`src/rtl/gcd_driver.sv`:
```
// -----------------------------------------------------------------------------
// gcd_driver
//
// Initiator-side companion to the GCD engine. Takes operand pairs from an
// upstream valid/ready stream and hands them to the engine. Results come back
// valid-only, so they are caught in a small show-ahead FIFO and re-presented
// downstream on a valid/ready stream. Pairs with a zero operand are answered
// locally (A|B), because the engine never terminates on them.
//
// Ports:
//   clk           clock, all state on the rising edge
//   reset         asynchronous, active-low reset
//   req_valid     upstream request valid
//   req_data      [2W-1:W] operand A, [W-1:0] operand B
//   req_ready     request accepted on req_valid & req_ready
//   gcd_in_valid  to engine io_in_valid
//   gcd_in_data   to engine io_in_data (mirror of req_data)
//   gcd_in_ready  from engine io_in_ready
//   gcd_out_valid from engine io_out_valid (single-cycle pulse)
//   gcd_out_data  from engine io_out_data
//   resp_valid    downstream result valid (FIFO not empty)
//   resp_data     FIFO head (show-ahead)
//   resp_ready    downstream pop
//   busy          an operand pair is in flight in the engine (state WAIT)
//   err           sticky protocol error (spurious result or push into full FIFO)
//
// Handshakes: a transfer happens on a rising edge where valid and ready are
// both high. req_ready never looks at req_data or req_valid; resp_valid never
// looks at resp_ready. The engine output has no ready: its slot is reserved by
// requiring FIFO space before issuing, and nothing else pushes while in WAIT.
// -----------------------------------------------------------------------------
module gcd_driver #(
  parameter int WIDTH = 16,
  parameter int DEPTH = 4
) (
  input  logic               clk,
  input  logic               reset,
  input  logic               req_valid,
  input  logic [2*WIDTH-1:0] req_data,
  output logic               req_ready,
  output logic               gcd_in_valid,
  output logic [2*WIDTH-1:0] gcd_in_data,
  input  logic               gcd_in_ready,
  input  logic               gcd_out_valid,
  input  logic [WIDTH-1:0]   gcd_out_data,
  output logic               resp_valid,
  output logic [WIDTH-1:0]   resp_data,
  input  logic               resp_ready,
  output logic               busy,
  output logic               err
);

  localparam int AW = $clog2(DEPTH);
  localparam int CW = AW + 1;
  localparam logic [CW-1:0] FULL = CW'(DEPTH);

  typedef enum logic [0:0] {
    S_IDLE = 1'b0,
    S_WAIT = 1'b1
  } state_t;

  state_t state, state_nxt;

  logic [WIDTH-1:0] mem [DEPTH];
  logic [AW-1:0]    wr_ptr, rd_ptr;
  logic [CW-1:0]    count;

  logic [WIDTH-1:0] op_a, op_b;
  logic             zero, space, accept, pop, push, overflow;
  logic             push_req, spurious;
  logic [WIDTH-1:0] push_data;

  assign op_a  = req_data[2*WIDTH-1:WIDTH];
  assign op_b  = req_data[WIDTH-1:0];
  assign zero  = (op_a == '0) | (op_b == '0);
  assign space = (count < FULL);

  // Gated by reset so both handshake outputs read 0 while reset is held,
  // whatever the engine drives on its ready line.
  assign req_ready    = reset & (state == S_IDLE) & space & gcd_in_ready;
  assign gcd_in_valid = reset & req_valid & (state == S_IDLE) & space & ~zero;
  assign gcd_in_data  = req_data;
  assign accept       = req_valid & req_ready;

  assign resp_valid = (count != '0);
  assign resp_data  = mem[rd_ptr];
  assign busy       = (state == S_WAIT);

  // Next state and push selection.
  always_comb begin
    state_nxt = state;
    push_req  = 1'b0;
    push_data = '0;
    spurious  = 1'b0;
    case (state)
      S_IDLE: begin
        if (accept) begin
          if (zero) begin
            // gcd(x,0)=x and gcd(0,0)=0, both equal to A|B.
            push_req  = 1'b1;
            push_data = op_a | op_b;
          end else begin
            state_nxt = S_WAIT;
          end
        end
        // Nothing is in the engine, so any result now is spurious.
        if (gcd_out_valid) spurious = 1'b1;
      end
      S_WAIT: begin
        if (gcd_out_valid) begin
          push_req  = 1'b1;
          push_data = gcd_out_data;
          state_nxt = S_IDLE;
        end
      end
      default: state_nxt = S_IDLE;
    endcase
  end

  assign pop      = resp_valid & resp_ready;
  assign push     = push_req & space;
  assign overflow = push_req & ~space;

  always_ff @(posedge clk or negedge reset) begin
    if (!reset) begin
      state <= S_IDLE;
    end else begin
      state <= state_nxt;
    end
  end

  always_ff @(posedge clk or negedge reset) begin
    if (!reset) begin
      wr_ptr <= '0;
      rd_ptr <= '0;
      count  <= '0;
      err    <= 1'b0;
      for (int i = 0; i < DEPTH; i++) mem[i] <= '0;
    end else begin
      if (push) begin
        mem[wr_ptr] <= push_data;
        wr_ptr      <= wr_ptr + 1'b1;
      end
      if (pop) rd_ptr <= rd_ptr + 1'b1;
      case ({push, pop})
        2'b10:   count <= count + 1'b1;
        2'b01:   count <= count - 1'b1;
        default: count <= count;
      endcase
      if (spurious | overflow) err <= 1'b1;
    end
  end

endmodule

```
`config.mk`:
```
export PLATFORM = ihp-sg13g2
export DESIGN_NAME = gcd_driver
export DESIGN_NICKNAME = d
export VERILOG_FILES = /design/src/rtl/gcd_driver.sv
export SDC_FILE = /design/constraint.sdc
export NUM_CORES = 1
export LEC_CHECK = 0
export ABC_CLOCK_PERIOD_IN_PS = 2400
export BUFFER_PORTS_ARGS = -buffer_cell sg13g2_buf_2
export CORE_ASPECT_RATIO = 1.75
export CORE_MARGIN = 20
export CORE_UTILIZATION = 45
export DETAILED_ROUTE_END_ITERATION = 12
export HOLD_SLACK_MARGIN = 0.08
export MAX_ROUTING_LAYER = Metal4
export PLACE_DENSITY = 0.71
export SYNTH_ARGS = -nofsm -noshare
export SYNTH_HDL_FRONTEND = slang
export SYNTH_SLANG_ARGS = --single-unit
```
`constraint.sdc`:
```
create_clock -name clk -period 2.4 [get_ports clk]
set_input_delay 0.72 -clock clk [delete_from_list [all_inputs] [get_ports clk]]
set_output_delay 0.72 -clock clk [all_outputs]
set_load 0.05 [all_outputs]
```
# ---- After elaboration in Yosys (flattened, before gate mapping)
# Cells that the tools add are included.
dict set report totals {
  word_cells 63
  out_inout_bits 53
  reg_bits 73
  input_bits 54
}
dict set report classes {
  n_addsub 4
  magnitude_cmp 4
  eq_ne 2
  n_reduce_logical 5
  n_bitwise 19
  muxes 20
}
# cell n
set ops {}
lappend ops {{$mux 16} 6}
lappend ops {{$bwmux 64} 1}
lappend ops {{$bmux 16 s2} 1}
lappend ops {{$demux 16 s2} 1}
lappend ops {{$logic_not 16->1} 2}
lappend ops {{$pmux 16 s2} 1}
lappend ops {{$or 16x16->16} 1}
lappend ops {{$and 1x1->1} 11}
lappend ops {{$mux 1} 7}
lappend ops {{$ge 3x3->1 const B} 2}
lappend ops {{$not 2->3} 2}
lappend ops {{$pmux 3 s2} 1}
lappend ops {{$add 2x1->2 const B} 2}
lappend ops {{$pmux 1 s2} 2}
lappend ops {{$add 3x1->3 const B} 1}
lappend ops {{$lt 3x1->1 const B} 1}
lappend ops {{$lt 3x3->1 const B} 1}
lappend ops {{$not 1->1} 3}
lappend ops {{$reduce_bool 3->1} 1}
lappend ops {{$sub 3x1->3 const B} 1}
lappend ops {{$eq 2x1->1 const B} 1}
lappend ops {{$eq 2x2->1 const B} 1}
lappend ops {{$or 1x1->1} 2}
lappend ops {{$reduce_bool 2->1} 1}
lappend ops {{$logic_and 1x1->1} 1}

# ---- Longest topological paths before layout
# Gate-level depths: netlist of the first run.
dict set report logic_depth {
  ltp_word 10
  mapped_depth 7
  ltp_nobuf 5
}

# ---- Worst setup path after synthesis of the first run
# No wires, ideal clock.
dict set report synth_timing {
  path_kind {input to output}
  startpoint {in req_data[13]}
  endpoint {out gcd_in_valid}
  path_slack_ns 0.365
  path_stages 4
  arrival_time_ns 1.315
  required_time_ns 1.680
  path_buffers 0
  cell_sequence {nor4_2 > nand4_1 > nand4_1 > nor2_1}
}
dict set report synth_via {
  elab_chain_cells 4
}
# element line_no
set synth_rtl {}
lappend synth_rtl {{start: declaration} 39} ;# input logic [2*WIDTH-1:0] req_data,
lappend synth_rtl {{$logic_not 16->1} 75} ;# assign zero = (op_a == '0) | (op_b == '0);
lappend synth_rtl {{$or 1x1->1} 75}
lappend synth_rtl {{$not 1->1} 81} ;# assign gcd_in_valid = reset & req_valid & (state == S_IDLE) & space & ~zero;
lappend synth_rtl {{$and 1x1->1} 81}
lappend synth_rtl {{end: declaration} 41} ;# output logic gcd_in_valid,
# Every way passes these cells.

# ---- Final worst setup path of the first run
dict set report layout_timing {
  startpoint {in req_data[21]}
  endpoint {out gcd_in_valid}
}
# The elaborated chain is that of the path after synthesis.

==> results.py, run 1 <==
metrics = {
    "status": {
        "status": "finished, violations left",
        "failed_checks": "max-fanout violations",
    },
    "global_routing": {
        "grt_pass1_vias": 3034,
        "grt_start_max_net_pins": 17,
        "grt_usage_pct": 10.2,
        "overflow": 0,
        "grt_first_pass_wirelength_microns": 21800,
        "antenna_found_initial": 0,
    },
    "clock_tree": {
        "cts-root-buf": "buf_8",
        "path_clk_slew_ns": 0.03,
        "ctsHoldBuffers": 0,
        "cts_resized": 0,
        "clockBufferDepth": 2,
        "htreeDepth": 4,
        "cts_tree": "built",
        "postCtsSetupBuffers": 0,
        "clkLatencyLatePin_ns": 0.29,
        "clkSinkCount": 73,
        "cts_buffers": 17,
    },
    "die": {
        "start_util_pct": 46.9,
        "fp.dieArea_sq_um": 27500,
        "core_sq_um": 14900,
        "die_h_microns": 205,
        "n_tap_cell": 0,
        "num_io_pins": 107,
        "dieWidth_microns": 134,
        "std_cell_rows": 42,
    },
    "critical_path": {
        "criticalPathCategory": "primary input to primary output",
        "worstReg2RegStart": "count[2]",
        "cp_max_fo": 3,
        "cp-startpoint": "req_data[21]",
        "cp.arrival_ns": 1.57,
        "worst_ep_required_time_ns": 1.68,
        "setup.worst_path.end_class": "primary output",
        "start_kind": "primary input",
    },
    "placement": {
        "port_buffers": 106,
        "dp_hpwl_microns": 11600,
        "placed_cells": 404,
        "place_congestion": 0.792,
        "place_ws_ns": 0.113,
    },
    "route": {
        "drc": 0,
        "wl_per_cell_microns": 33.5,
        "drtPass1Iterations": 4,
        "routed_wl_microns": 14300,
        "routed_via_density": 6.25,
        "ant_nets": 0,
        "drt_iter0_drc": 117,
        "num_vias": 2676,
    },
    "logic_synthesis": {
        "synth_xor_area_share_pct": 1.04,
        "netlist_instances": 314,
        "yosysWarnings": 1,
        "synth.distinct_cells": 26,
        "syn_area_sq_um": 7010,
        "synth_compound_area_share_pct": 4.32,
        "synth_comb_area_leader": "multiplexers",
        "synth_ff_type": "dfrbpq_1",
        "synthesis.nets": 368,
        "synthSimpleGateAreaFrac_pct": 9.61,
        "avgSynthCellArea_sq_um": 22.3,
        "ys_ff_latch": 73,
        "synthMuxAreaShare_pct": 25.7,
        "ys_seq_area_share_pct": 51.0,
    },
    "timing": {
        "timing.final.crit_share_pct": 95.5,
        "hold_viol_final": 0,
        "rsz0062_at_grt": "no",
        "whs_ns": 0.281,
        "worst_pin_slew_ns": 0.380,
        "fmax_mhz": 436,
        "fin_ws_ns": 0.108,
        "skew_ns": 0.00549,
        "setup_viol": 0,
        "min_period_ns": 2.29,
        "drv_fanout": 1,
        "fin_tns_setup_ns": 0,
        "slew_headroom_pct": 84.8,
        "maxSlewViolCount": 0,
    },
    "worst_hold_path": {
        "hold_path_startpoint": "err",
        "hp-class": "register to register",
    },
    "finish": {
        "drive_above_1_share_pct": 36.0,
        "num_antenna_cells": 0,
        "nNetsFinal": 477,
        "area_growth_pct": 20.8,
        "fin_cells": 428,
    },
    "pwr": {
        "cellPowerDensity_nw_per_um2": 514,
        "clkPwrFrac_pct": 32.3,
        "p_sw_share_pct": 21.0,
        "p_sw_uw": 913,
        "p_seq_share_pct": 46.2,
        "p_leak_uw": 0.471,
        "ir_drop_uv": 3830,
        "combinationalPowerShare_pct": 21.5,
        "intPower_uw": 3430,
    },
    "job": {
        "cap_violations": 0,
    },
}
final timing paths:
path	cells after the start	slack, ns	to
setup / recovery	6	0.11	gcd_in_valid
hold / removal	1	0.28	err
setup reg to reg	6	0.93	mem[54]
hold reg to reg	1	0.28	err
max in group asynchronous	5	0.87	mem[12]
min in group asynchronous	1	0.65	err
flip-flops by register name (all words and copies together) (netlist names):
signal  flops
wr_ptr      2
busy        1
err         1
mem        64
count       3
rd_ptr      2
synthesized netlist by cell type (2+ instances only):
library cell	number	area, sq um
nor3_1	2	18.1
buf_1	38	276
nor2_1	22	160
buf_16	4	181
nor4_2	7	152
dfrbpq_1	73	3580
buf_4	5	72.6
and2_1	3	27.2
nand2_1	22	160
nand2b_1	4	36.3
mux2_2	15	299
nor2b_1	3	27.2
nand4_1	5	54.4
mux2_1	49	889
inv_1	4	21.8
xnor2_1	4	58.1
o21ai_1	29	263
a21o_1	2	25.4
mux4_1	16	610
kinds of logic after synthesis:
group / Yosys count
AOI/OAI and AO/OA: 32
buffers and inverters: 53
and+or+nand+nor: 71
muxes: 80
xor gates and xnor gates: 5
DFF: 73
stage by stage:
| step | util [%] | power, uW | cell area [sq um] |
|---|---|---|---|
| finish | 56.7 | 4350 | 8460 |
| global route | 56.7 | 4480 | 8460 |
| CTS | 56.7 | 4370 | 8460 |
| detailed placement | 51.4 | 2960 | 7680 |
| global placement | 51.4 | 2950 | 7680 |
| floorplan | - | 2740 | 7010 |
critical path, stage by stage:
cell     delay, ns
buf_2         0.07
nor4_1        0.26
nand4_1       0.20
nand4_1       0.13
nor2_1        0.05
buf_2         0.14
layout make-up:
type,count,area (sq um)
fillers,763,6470
clock buffers,17,749
flip-flops and latches,73,3580
repair buffers,139,1230
inverters,4,21.8
multi-input cells,188,2850
clock inverters,7,38.1
power by group through the flow:
| stage | clock, uW | sequential, uW | combinational [uW] |
|---|---|---|---|
| floorplan | 0 | 1970 | 773 |
| global placement | 0 | 2020 | 929 |
| detailed placement | 0 | 2020 | 938 |
| CTS | 1420 | 2010 | 941 |
| global route | 1470 | 2020 | 983 |
| finish | 1410 | 2010 | 933 |
cell usage in the layout (no fill, tap or decap), drive strengths merged:
| cell type | netlist | final |
|---|---|---|
| nand4 | 5 | 5 |
| nor3 | 2 | 2 |
| inv | 4 | 11 |
| xor2 | 1 | 1 |
| xnor2 | 4 | 4 |
| nand2 | 22 | 22 |
| nor2b | 4 | 4 |
| or3 | 1 | 1 |
| nand2b | 4 | 4 |
| mux4 | 16 | 16 |
| a21oi | 1 | 1 |
| nor4 | 8 | 8 |
| mux2 | 64 | 64 |
| buf | 49 | 156 |
| dfrbpq | 73 | 73 |
| and2 | 3 | 3 |
| nor2 | 22 | 22 |
| a21o | 2 | 2 |
| o21ai | 29 | 29 |
per-layer routing:
layer / track usage [%] / wire (microns) / vias up
Metal1: - / - / 1385
Metal2: 18.3 / 7360 / 1261
Metal4: 0 / 219 / 0
Metal3: 11.8 / 6770 / 30
Metal5: - / 0 / -
(Power assumes the default switching activity.)
==> inputs of run 2 (changes only) <==
--- a/config.mk
+++ b/config.mk
@@ -5,6 +5,7 @@
 export SDC_FILE = /design/constraint.sdc
 export NUM_CORES = 1
 export LEC_CHECK = 0
+export ABC_AREA = 1
 export ABC_CLOCK_PERIOD_IN_PS = 2400
 export BUFFER_PORTS_ARGS = -buffer_cell sg13g2_buf_2
 export CORE_ASPECT_RATIO = 1.75
@@ -13,7 +14,7 @@
 export DETAILED_ROUTE_END_ITERATION = 12
 export HOLD_SLACK_MARGIN = 0.08
 export MAX_ROUTING_LAYER = Metal4
-export PLACE_DENSITY = 0.71
+export PLACE_DENSITY = 0.7
 export SYNTH_ARGS = -nofsm -noshare
 export SYNTH_HDL_FRONTEND = slang
 export SYNTH_SLANG_ARGS = --single-unit
==> run 2 against run 1 <==
  * Critical path depth did not move
  * Via count rose by 47%
  * Largest power group unchanged
  * First-iteration DRC count rose by 120%
  * Power rose by 2.7%
  * Highest routed layer unchanged
  * Maximum frequency rose by 6.8%
  * Clock skew barely moved
  * Clock power barely moved
  * Synthesized cell count rose by 75%
  * Clock-buffer cell count did not move
  * The flow still finishes with violations (max-fanout violations)
==> results.py, run 2 <==
metrics = {
    "status": {
        "status": "finished, violations left",
        "failed_checks": "max-fanout violations",
    },
    "placement": {
        "placed_cells": 650,
        "place_congestion": 0.806,
        "port_buffers": 106,
        "place_ws_ns": 0.180,
        "dp_hpwl_microns": 13900,
    },
    "finish": {
        "layout_common_cells": "181 x nand2_1, 110 x buf_2, 73 x dfrbpq_1",
        "num_antenna_cells": 0,
        "top_regs": "mem x64, count x3",
        "area_growth_pct": 21.9,
        "largest_reg_flops": 64,
        "fillers": 924,
        "nNetsFinal": 723,
        "drive_above_1_share_pct": 23.1,
        "final_common_cell": "nand2_1",
        "largest_register": "mem",
        "fin_cells": 674,
    },
    "global_routing": {
        "antenna_found_initial": 0,
        "overflow": 0,
        "grt_usage_pct": 11.6,
        "grt_start_max_net_pins": 17,
        "grt_pass1_vias": 4010,
        "grt_first_pass_wirelength_microns": 26700,
    },
    "clock_tree": {
        "cts_buffers": 17,
        "path_clk_slew_ns": 0.03,
        "clkSinkCount": 73,
        "ctsHoldBuffers": 0,
        "cts_resized": 0,
        "clkLatencyLatePin_ns": 0.30,
        "cts-root-buf": "buf_8",
        "cts_tree": "built",
        "clockBufferDepth": 2,
        "postCtsSetupBuffers": 0,
        "htreeDepth": 4,
    },
    "logic_synthesis": {
        "ys_ff_latch": 73,
        "synth.distinct_cells": 21,
        "synth_top_area_share_pct": 47.6,
        "ys_seq_area_share_pct": 47.6,
        "synth_most_common_cell": "nand2_1",
        "yosysWarnings": 1,
        "synth_area_leader_cell": "dfrbpq_1",
        "synthTopCellsByArea": "dfrbpq_1 48%, nand2_1 17%, buf_1 4.8%",
        "synth_ff_type": "dfrbpq_1",
        "avgSynthCellArea_sq_um": 13.7,
        "netlist_top_cells_count": "181 x nand2_1, 73 x dfrbpq_1, 50 x buf_1",
        "netlist_instances": 548,
        "synthesis.nets": 602,
        "syn_area_sq_um": 7520,
    },
    "critical_path": {
        "crit_slowest_cell": "buf_1",
        "cp_max_fo": 8,
        "reg2reg_to": "mem[45]",
        "worstReg2RegStart": "count[2]",
        "setup.worst_path.end_class": "primary output",
        "worstPathCellList": "buf_1 -> buf_1 -> buf_1 -> a21oi_1 -> a22oi_1 -> buf_2",
        "start_kind": "register",
        "cpMostUsedCell": "buf_1",
        "cp.arrival_ns": 1.43,
        "criticalPathCategory": "register to primary output",
        "r2r_slack_ns": 0.83,
        "critPathMaxStageDelay_ns": 0.20,
        "reg2reg_depth": 9,
        "worst_ep_required_time_ns": 1.68,
    },
    "timing": {
        "hold_viol_final": 0,
        "timing.final.crit_share_pct": 89.4,
        "skew_ns": 0.00568,
        "drv_fanout": 1,
        "rsz0062_at_grt": "no",
        "slew_headroom_pct": 87.6,
        "fmax_mhz": 466,
        "worst_pin_slew_ns": 0.311,
        "fin_tns_setup_ns": 0,
        "maxSlewViolCount": 0,
        "fin_ws_ns": 0.254,
        "min_period_ns": 2.15,
        "setup_viol": 0,
    },
    "die": {
        "dieWidth_microns": 138,
        "num_io_pins": 107,
        "core_sq_um": 16200,
        "n_tap_cell": 0,
        "fp.dieArea_sq_um": 29100,
        "start_util_pct": 46.4,
        "die_h_microns": 211,
        "std_cell_rows": 44,
    },
    "route": {
        "routed_via_density": 5.85,
        "drtPass1Iterations": 5,
        "wl_metal2_microns": 8980,
        "ant_nets": 0,
        "drt_iter0_drc": 256,
        "routed_wl_microns": 16900,
        "metal3_length_microns": 7160,
        "drc": 0,
        "num_vias": 3940,
        "wl_per_cell_microns": 25.1,
        "routed-wl-metal4_microns": 791,
    },
    "pwr": {
        "p_sw_uw": 1290,
        "cellPowerDensity_nw_per_um2": 487,
        "clkPwrFrac_pct": 31.6,
        "p_sw_share_pct": 28.9,
        "ir_drop_uv": 11900,
        "combinationalPowerShare_pct": 25.3,
        "p_leak_uw": 0.493,
        "p_seq_share_pct": 43.1,
        "intPower_uw": 3170,
    },
    "worst_hold_path": {
        "hp-class": "register to register",
        "hold_end": "mem[20]",
        "whs_path_depth": 2,
        "hold_path_startpoint": "mem[20]",
    },
    "job": {
        "cap_violations": 0,
    },
}
==> run 2: changes by cell type in the layout (fill, tap and decap cells not counted), sizes merged, moves of 8 or more <==
| cell | before | now |
|---|---|---|
| nand2 | 22 | 205 |
| mux2 | 64 | 0 |
| a21oi | 1 | 35 |
| buf | 156 | 183 |
| inv | 11 | 38 |
| nand3 | 0 | 22 |
| a22oi | 0 | 16 |
| mux4 | 16 | 0 |
| or2 | 0 | 16 |
| nand4 | 5 | 19 |
| nor4 | 8 | 0 |
==> run 2: final cells by class <==
| type | instances | area, sq um | share of cell area [%] |
|---|---|---|---|
| Inverter | 31 | 183 | 2.00 |
| Timing Repair Buffer | 166 | 1410 | 15.4 |
| Multi-Input combinational cell | 380 | 3210 | 35.0 |
| Sequential cell | 73 | 3580 | 39.0 |
| Clock buffer | 17 | 749 | 8.17 |
| Clock inverter | 7 | 38.1 | 0.416 |
==> run 2: power groups by stage <==
| stage | Sequential [uW] | Clock, uW | Combinational [uW] |
|---|---|---|---|
| 6_report | 1920 | 1410 | 1130 |
| 3_5_place_dp | 1940 | 0 | 1130 |
| 2_1_floorplan | 1910 | 0 | 796 |
| 4_1_cts | 1920 | 1430 | 1140 |
| 5_1_grt | 1930 | 1480 | 1230 |
| 3_3_place_gp | 1930 | 0 | 1110 |
==> run 2: kinds of logic after synthesis <==
group                  synth area share, %
XOR/XNOR                             0.579
flip-flops                            47.6
AND/OR/NAND/NOR                       31.4
buffers and inverters                 9.75
AO/OA/AOI/OAI                         10.8
==> run 2: stage by stage <==
stage / utilization, % / power (uW) / hold slack, ns / cell area [sq um]
final: 56.6 / 4460 / 0.287 / 9170
after global routing: 56.6 / 4650 / 0.301 / 9170
after CTS: 56.6 / 4490 / 0.291 / 9170
after detailed placement: 51.7 / 3070 / 0.282 / 8380
after global placement: 51.7 / 3040 / 0.278 / 8380
after floorplan: - / 2710 / 0.268 / 7520
==> run 2: metal layers <==
metal   vias to the layer above  GRT usage, %  share of wire (%)
Metal5                        -             -                  0
Metal3                      120          12.0                 42
Metal4                        0        0.0483                4.7
Metal2                     1766          22.4                 53
Metal1                     2054             -                  -
==> run 2: worst max path at each step <==
| stage | startpoint | to | slack (ns) | depth (start not counted) |
|---|---|---|---|---|
| after global placement | req_data[1] | mem[55] | 0.20 | 12 |
| after global routing | req_data[10] | gcd_in_valid | 0.13 | 8 |
| after floorplan | req_data[4] | gcd_in_valid | 0.02 | 8 |
| after CTS | req_data[0] | gcd_in_valid | 0.24 | 8 |
| final | rd_ptr[0] | resp_data[8] | 0.25 | 6 |
| after detailed placement | req_data[2] | mem[53] | 0.18 | 12 |
==> run 2: worst max-delay path, delay by kind of cell, from the launching register on <==
| kind | cells | cell delay [ns] |
|---|---|---|
| buf+inv | 4 | 0.71 |
| flops | 1 | 0.19 |
| compound gates | 2 | 0.22 |
==> inputs of run 3 (changes only) <==
--- a/config.mk
+++ b/config.mk
@@ -6,7 +6,7 @@
 export NUM_CORES = 1
 export LEC_CHECK = 0
 export ABC_AREA = 1
-export ABC_CLOCK_PERIOD_IN_PS = 2400
+export ABC_CLOCK_PERIOD_IN_PS = 2200
 export BUFFER_PORTS_ARGS = -buffer_cell sg13g2_buf_2
 export CORE_ASPECT_RATIO = 1.75
 export CORE_MARGIN = 20
==> constraint.sdc (replaced) <==
create_clock -name clk -period 2.2 [get_ports clk]
set_input_delay 0.66 -clock clk [delete_from_list [all_inputs] [get_ports clk]]
set_output_delay 0.66 -clock clk [all_outputs]
set_load 0.05 [all_outputs]
==> run 3 against run 2 <==
  * The flow still finishes with violations (max-fanout violations)
  * Critical path depth fell by 1
  * Via count grew 1.5%
  * Final cell count rose by 0.30%
  * Combinational power up 9%
  * Critical endpoint is now resp_data[10]
  * Largest power group unchanged
  * Highest routed layer unchanged
==> results.py, run 3 (synthesis results as in run 2) <==
metrics = {
    "status": {
        "status": "finished, violations left",
        "failed_checks": "max-fanout violations",
    },
    "timing": {
        "timing.final.crit_share_pct": 93.1,
        "setup_viol": 0,
        "min_period_ns": 2.05,
        "drv_fanout": 1,
        "skew_ns": 0.00395,
        "hold_viol_final": 0,
        "worst_pin_slew_ns": 0.340,
        "slew_headroom_pct": 86.5,
        "fin_tns_setup_ns": 0,
        "fmax_mhz": 488,
        "rsz0062_at_grt": "no",
        "maxSlewViolCount": 0,
    },
    "critical_path": {
        "r2r_slack_ns": 0.70,
        "reg2reg_depth": 10,
        "cp.arrival_ns": 1.39,
        "cpMostUsedCell": "buf_2",
        "worst_ep_required_time_ns": 1.54,
        "worstReg2RegStart": "count[2]",
        "reg2reg_to": "mem[54]",
        "cp_max_fo": 8,
        "setup.worst_path.end_class": "primary output",
        "criticalPathCategory": "register to primary output",
        "critPathMaxStageDelay_ns": 0.29,
        "worstPathCellList": "buf_2 -> buf_1 -> a21oi_1 -> a22oi_1 -> buf_2",
        "start_kind": "register",
        "crit_slowest_cell": "dfrbpq_1",
    },
    "clock_tree": {
        "htreeDepth": 4,
        "cts_tree": "built",
        "ctsHoldBuffers": 0,
        "clkSinkCount": 73,
        "clockBufferDepth": 2,
        "cts-root-buf": "buf_8",
        "clkLatencyLatePin_ns": 0.30,
        "path_clk_slew_ns": 0.03,
        "cts_buffers": 17,
        "postCtsSetupBuffers": 0,
        "cts_resized": 0,
    },
    "pwr": {
        "intPower_uw": 3470,
        "p_seq_share_pct": 43.1,
        "combinationalPowerShare_pct": 25.2,
        "p_leak_uw": 0.489,
        "ir_drop_uv": 3280,
        "p_sw_share_pct": 29.0,
        "clkPwrFrac_pct": 31.7,
        "cellPowerDensity_nw_per_um2": 530,
        "p_sw_uw": 1420,
        "power_uw": 4890,
    },
    "placement": {
        "place_congestion": 0.797,
        "port_buffers": 106,
        "place_area_sq_um": 8440,
        "dp_hpwl_microns": 14100,
        "placed_cells": 652,
    },
    "finish": {
        "nNetsFinal": 725,
        "top_regs": "mem x64, count x3",
        "fin_cells": 676,
        "layout_common_cells": "181 x nand2_1, 114 x buf_2, 73 x dfrbpq_1",
        "largest_reg_flops": 64,
        "area_growth_pct": 22.7,
        "num_antenna_cells": 0,
        "utilization_pct": 56.9,
        "finalInstanceArea_sq_um": 9230,
        "drive_above_1_share_pct": 24.4,
        "final_common_cell": "nand2_1",
        "largest_register": "mem",
    },
    "route": {
        "ant_nets": 0,
        "wl_per_cell_microns": 25.3,
        "num_vias": 4000,
        "drc": 0,
        "drtPass1Iterations": 4,
        "routed_wl_microns": 17100,
        "routed_via_density": 5.92,
        "drt_iter0_drc": 193,
    },
    "die": {
        "n_tap_cell": 0,
        "start_util_pct": 46.4,
        "fp.dieArea_sq_um": 29100,
        "std_cell_rows": 44,
        "dieWidth_microns": 138,
        "die_h_microns": 211,
        "num_io_pins": 107,
        "core_sq_um": 16200,
    },
    "global_routing": {
        "grt_start_max_net_pins": 17,
        "overflow": 0,
        "grt_pass1_vias": 4143,
        "grt_first_pass_wirelength_microns": 27300,
        "antenna_found_initial": 0,
        "grt_usage_pct": 11.7,
    },
    "worst_hold_path": {
        "whs_path_depth": 2,
        "hold_path_startpoint": "mem[20]",
        "hold_end": "mem[20]",
        "hp-class": "register to register",
    },
    "job": {
        "cap_violations": 0,
    },
}
## run 3: changes by cell type in the layout (fill, tap and decap cells not counted)
cell	before	now
buf_1	55	49
buf_2	110	114
buf_4	1	5
nor3_1	1	0
nor3_2	2	3
## run 3: metrics by stage
stage          hold WS [ns]  setup WS [ns]
6_report              0.289          0.152
5_1_grt               0.301         0.0474
4_1_cts               0.290          0.130
3_5_place_dp          0.282          0.105
3_3_place_gp          0.277          0.116
2_1_floorplan         0.268          0.157
## run 3: per-layer routing
metal,wire [microns],up-vias,global-route usage [%]
Metal4,548,0,0.0322
Metal2,9100,1824,22.5
Metal3,7430,119,12.4
Metal1,-,2057,-
Metal5,0,-,-
## run 3: worst max-delay path: cells and delay by family, from the launching register on
family,cells,cell delay (ns)
buffers and inverters,3,0.55
AOI/OAI and AO/OA,2,0.25
DFF,1,0.29
## run 3: how the worst max path moves through the flow
stage | startpoint | end | slack (ns) | depth (start not counted)
floorplan | req_data[4] | gcd_in_valid | 0.16 | 8
global placement | req_data[1] | mem[56] | 0.12 | 13
detailed placement | req_data[2] | mem[56] | 0.10 | 13
CTS | rd_ptr[0] | resp_data[10] | 0.13 | 5
global route | rd_ptr[0] | resp_data[10] | 0.05 | 5
finish | rd_ptr[0] | resp_data[10] | 0.15 | 5
## run 3: layout make-up
cell class / instances / area, sq um
flip-flops and latches: 73 / 3580
clock inverters: 7 / 38.1
fillers: 921 / 6980
multi-input cells: 380 / 3220
inverters: 31 / 183
repair buffers: 168 / 1460
clock buffers: 17 / 749
## run 3: power groups by stage
stage | sequential (uW) | combinational (uW) | clock (uW)
after detailed placement | 2120 | 1240 | 0
after CTS | 2110 | 1250 | 1560
final | 2110 | 1230 | 1550
after floorplan | 2080 | 869 | 0
after global routing | 2120 | 1350 | 1620
after global placement | 2120 | 1210 | 0
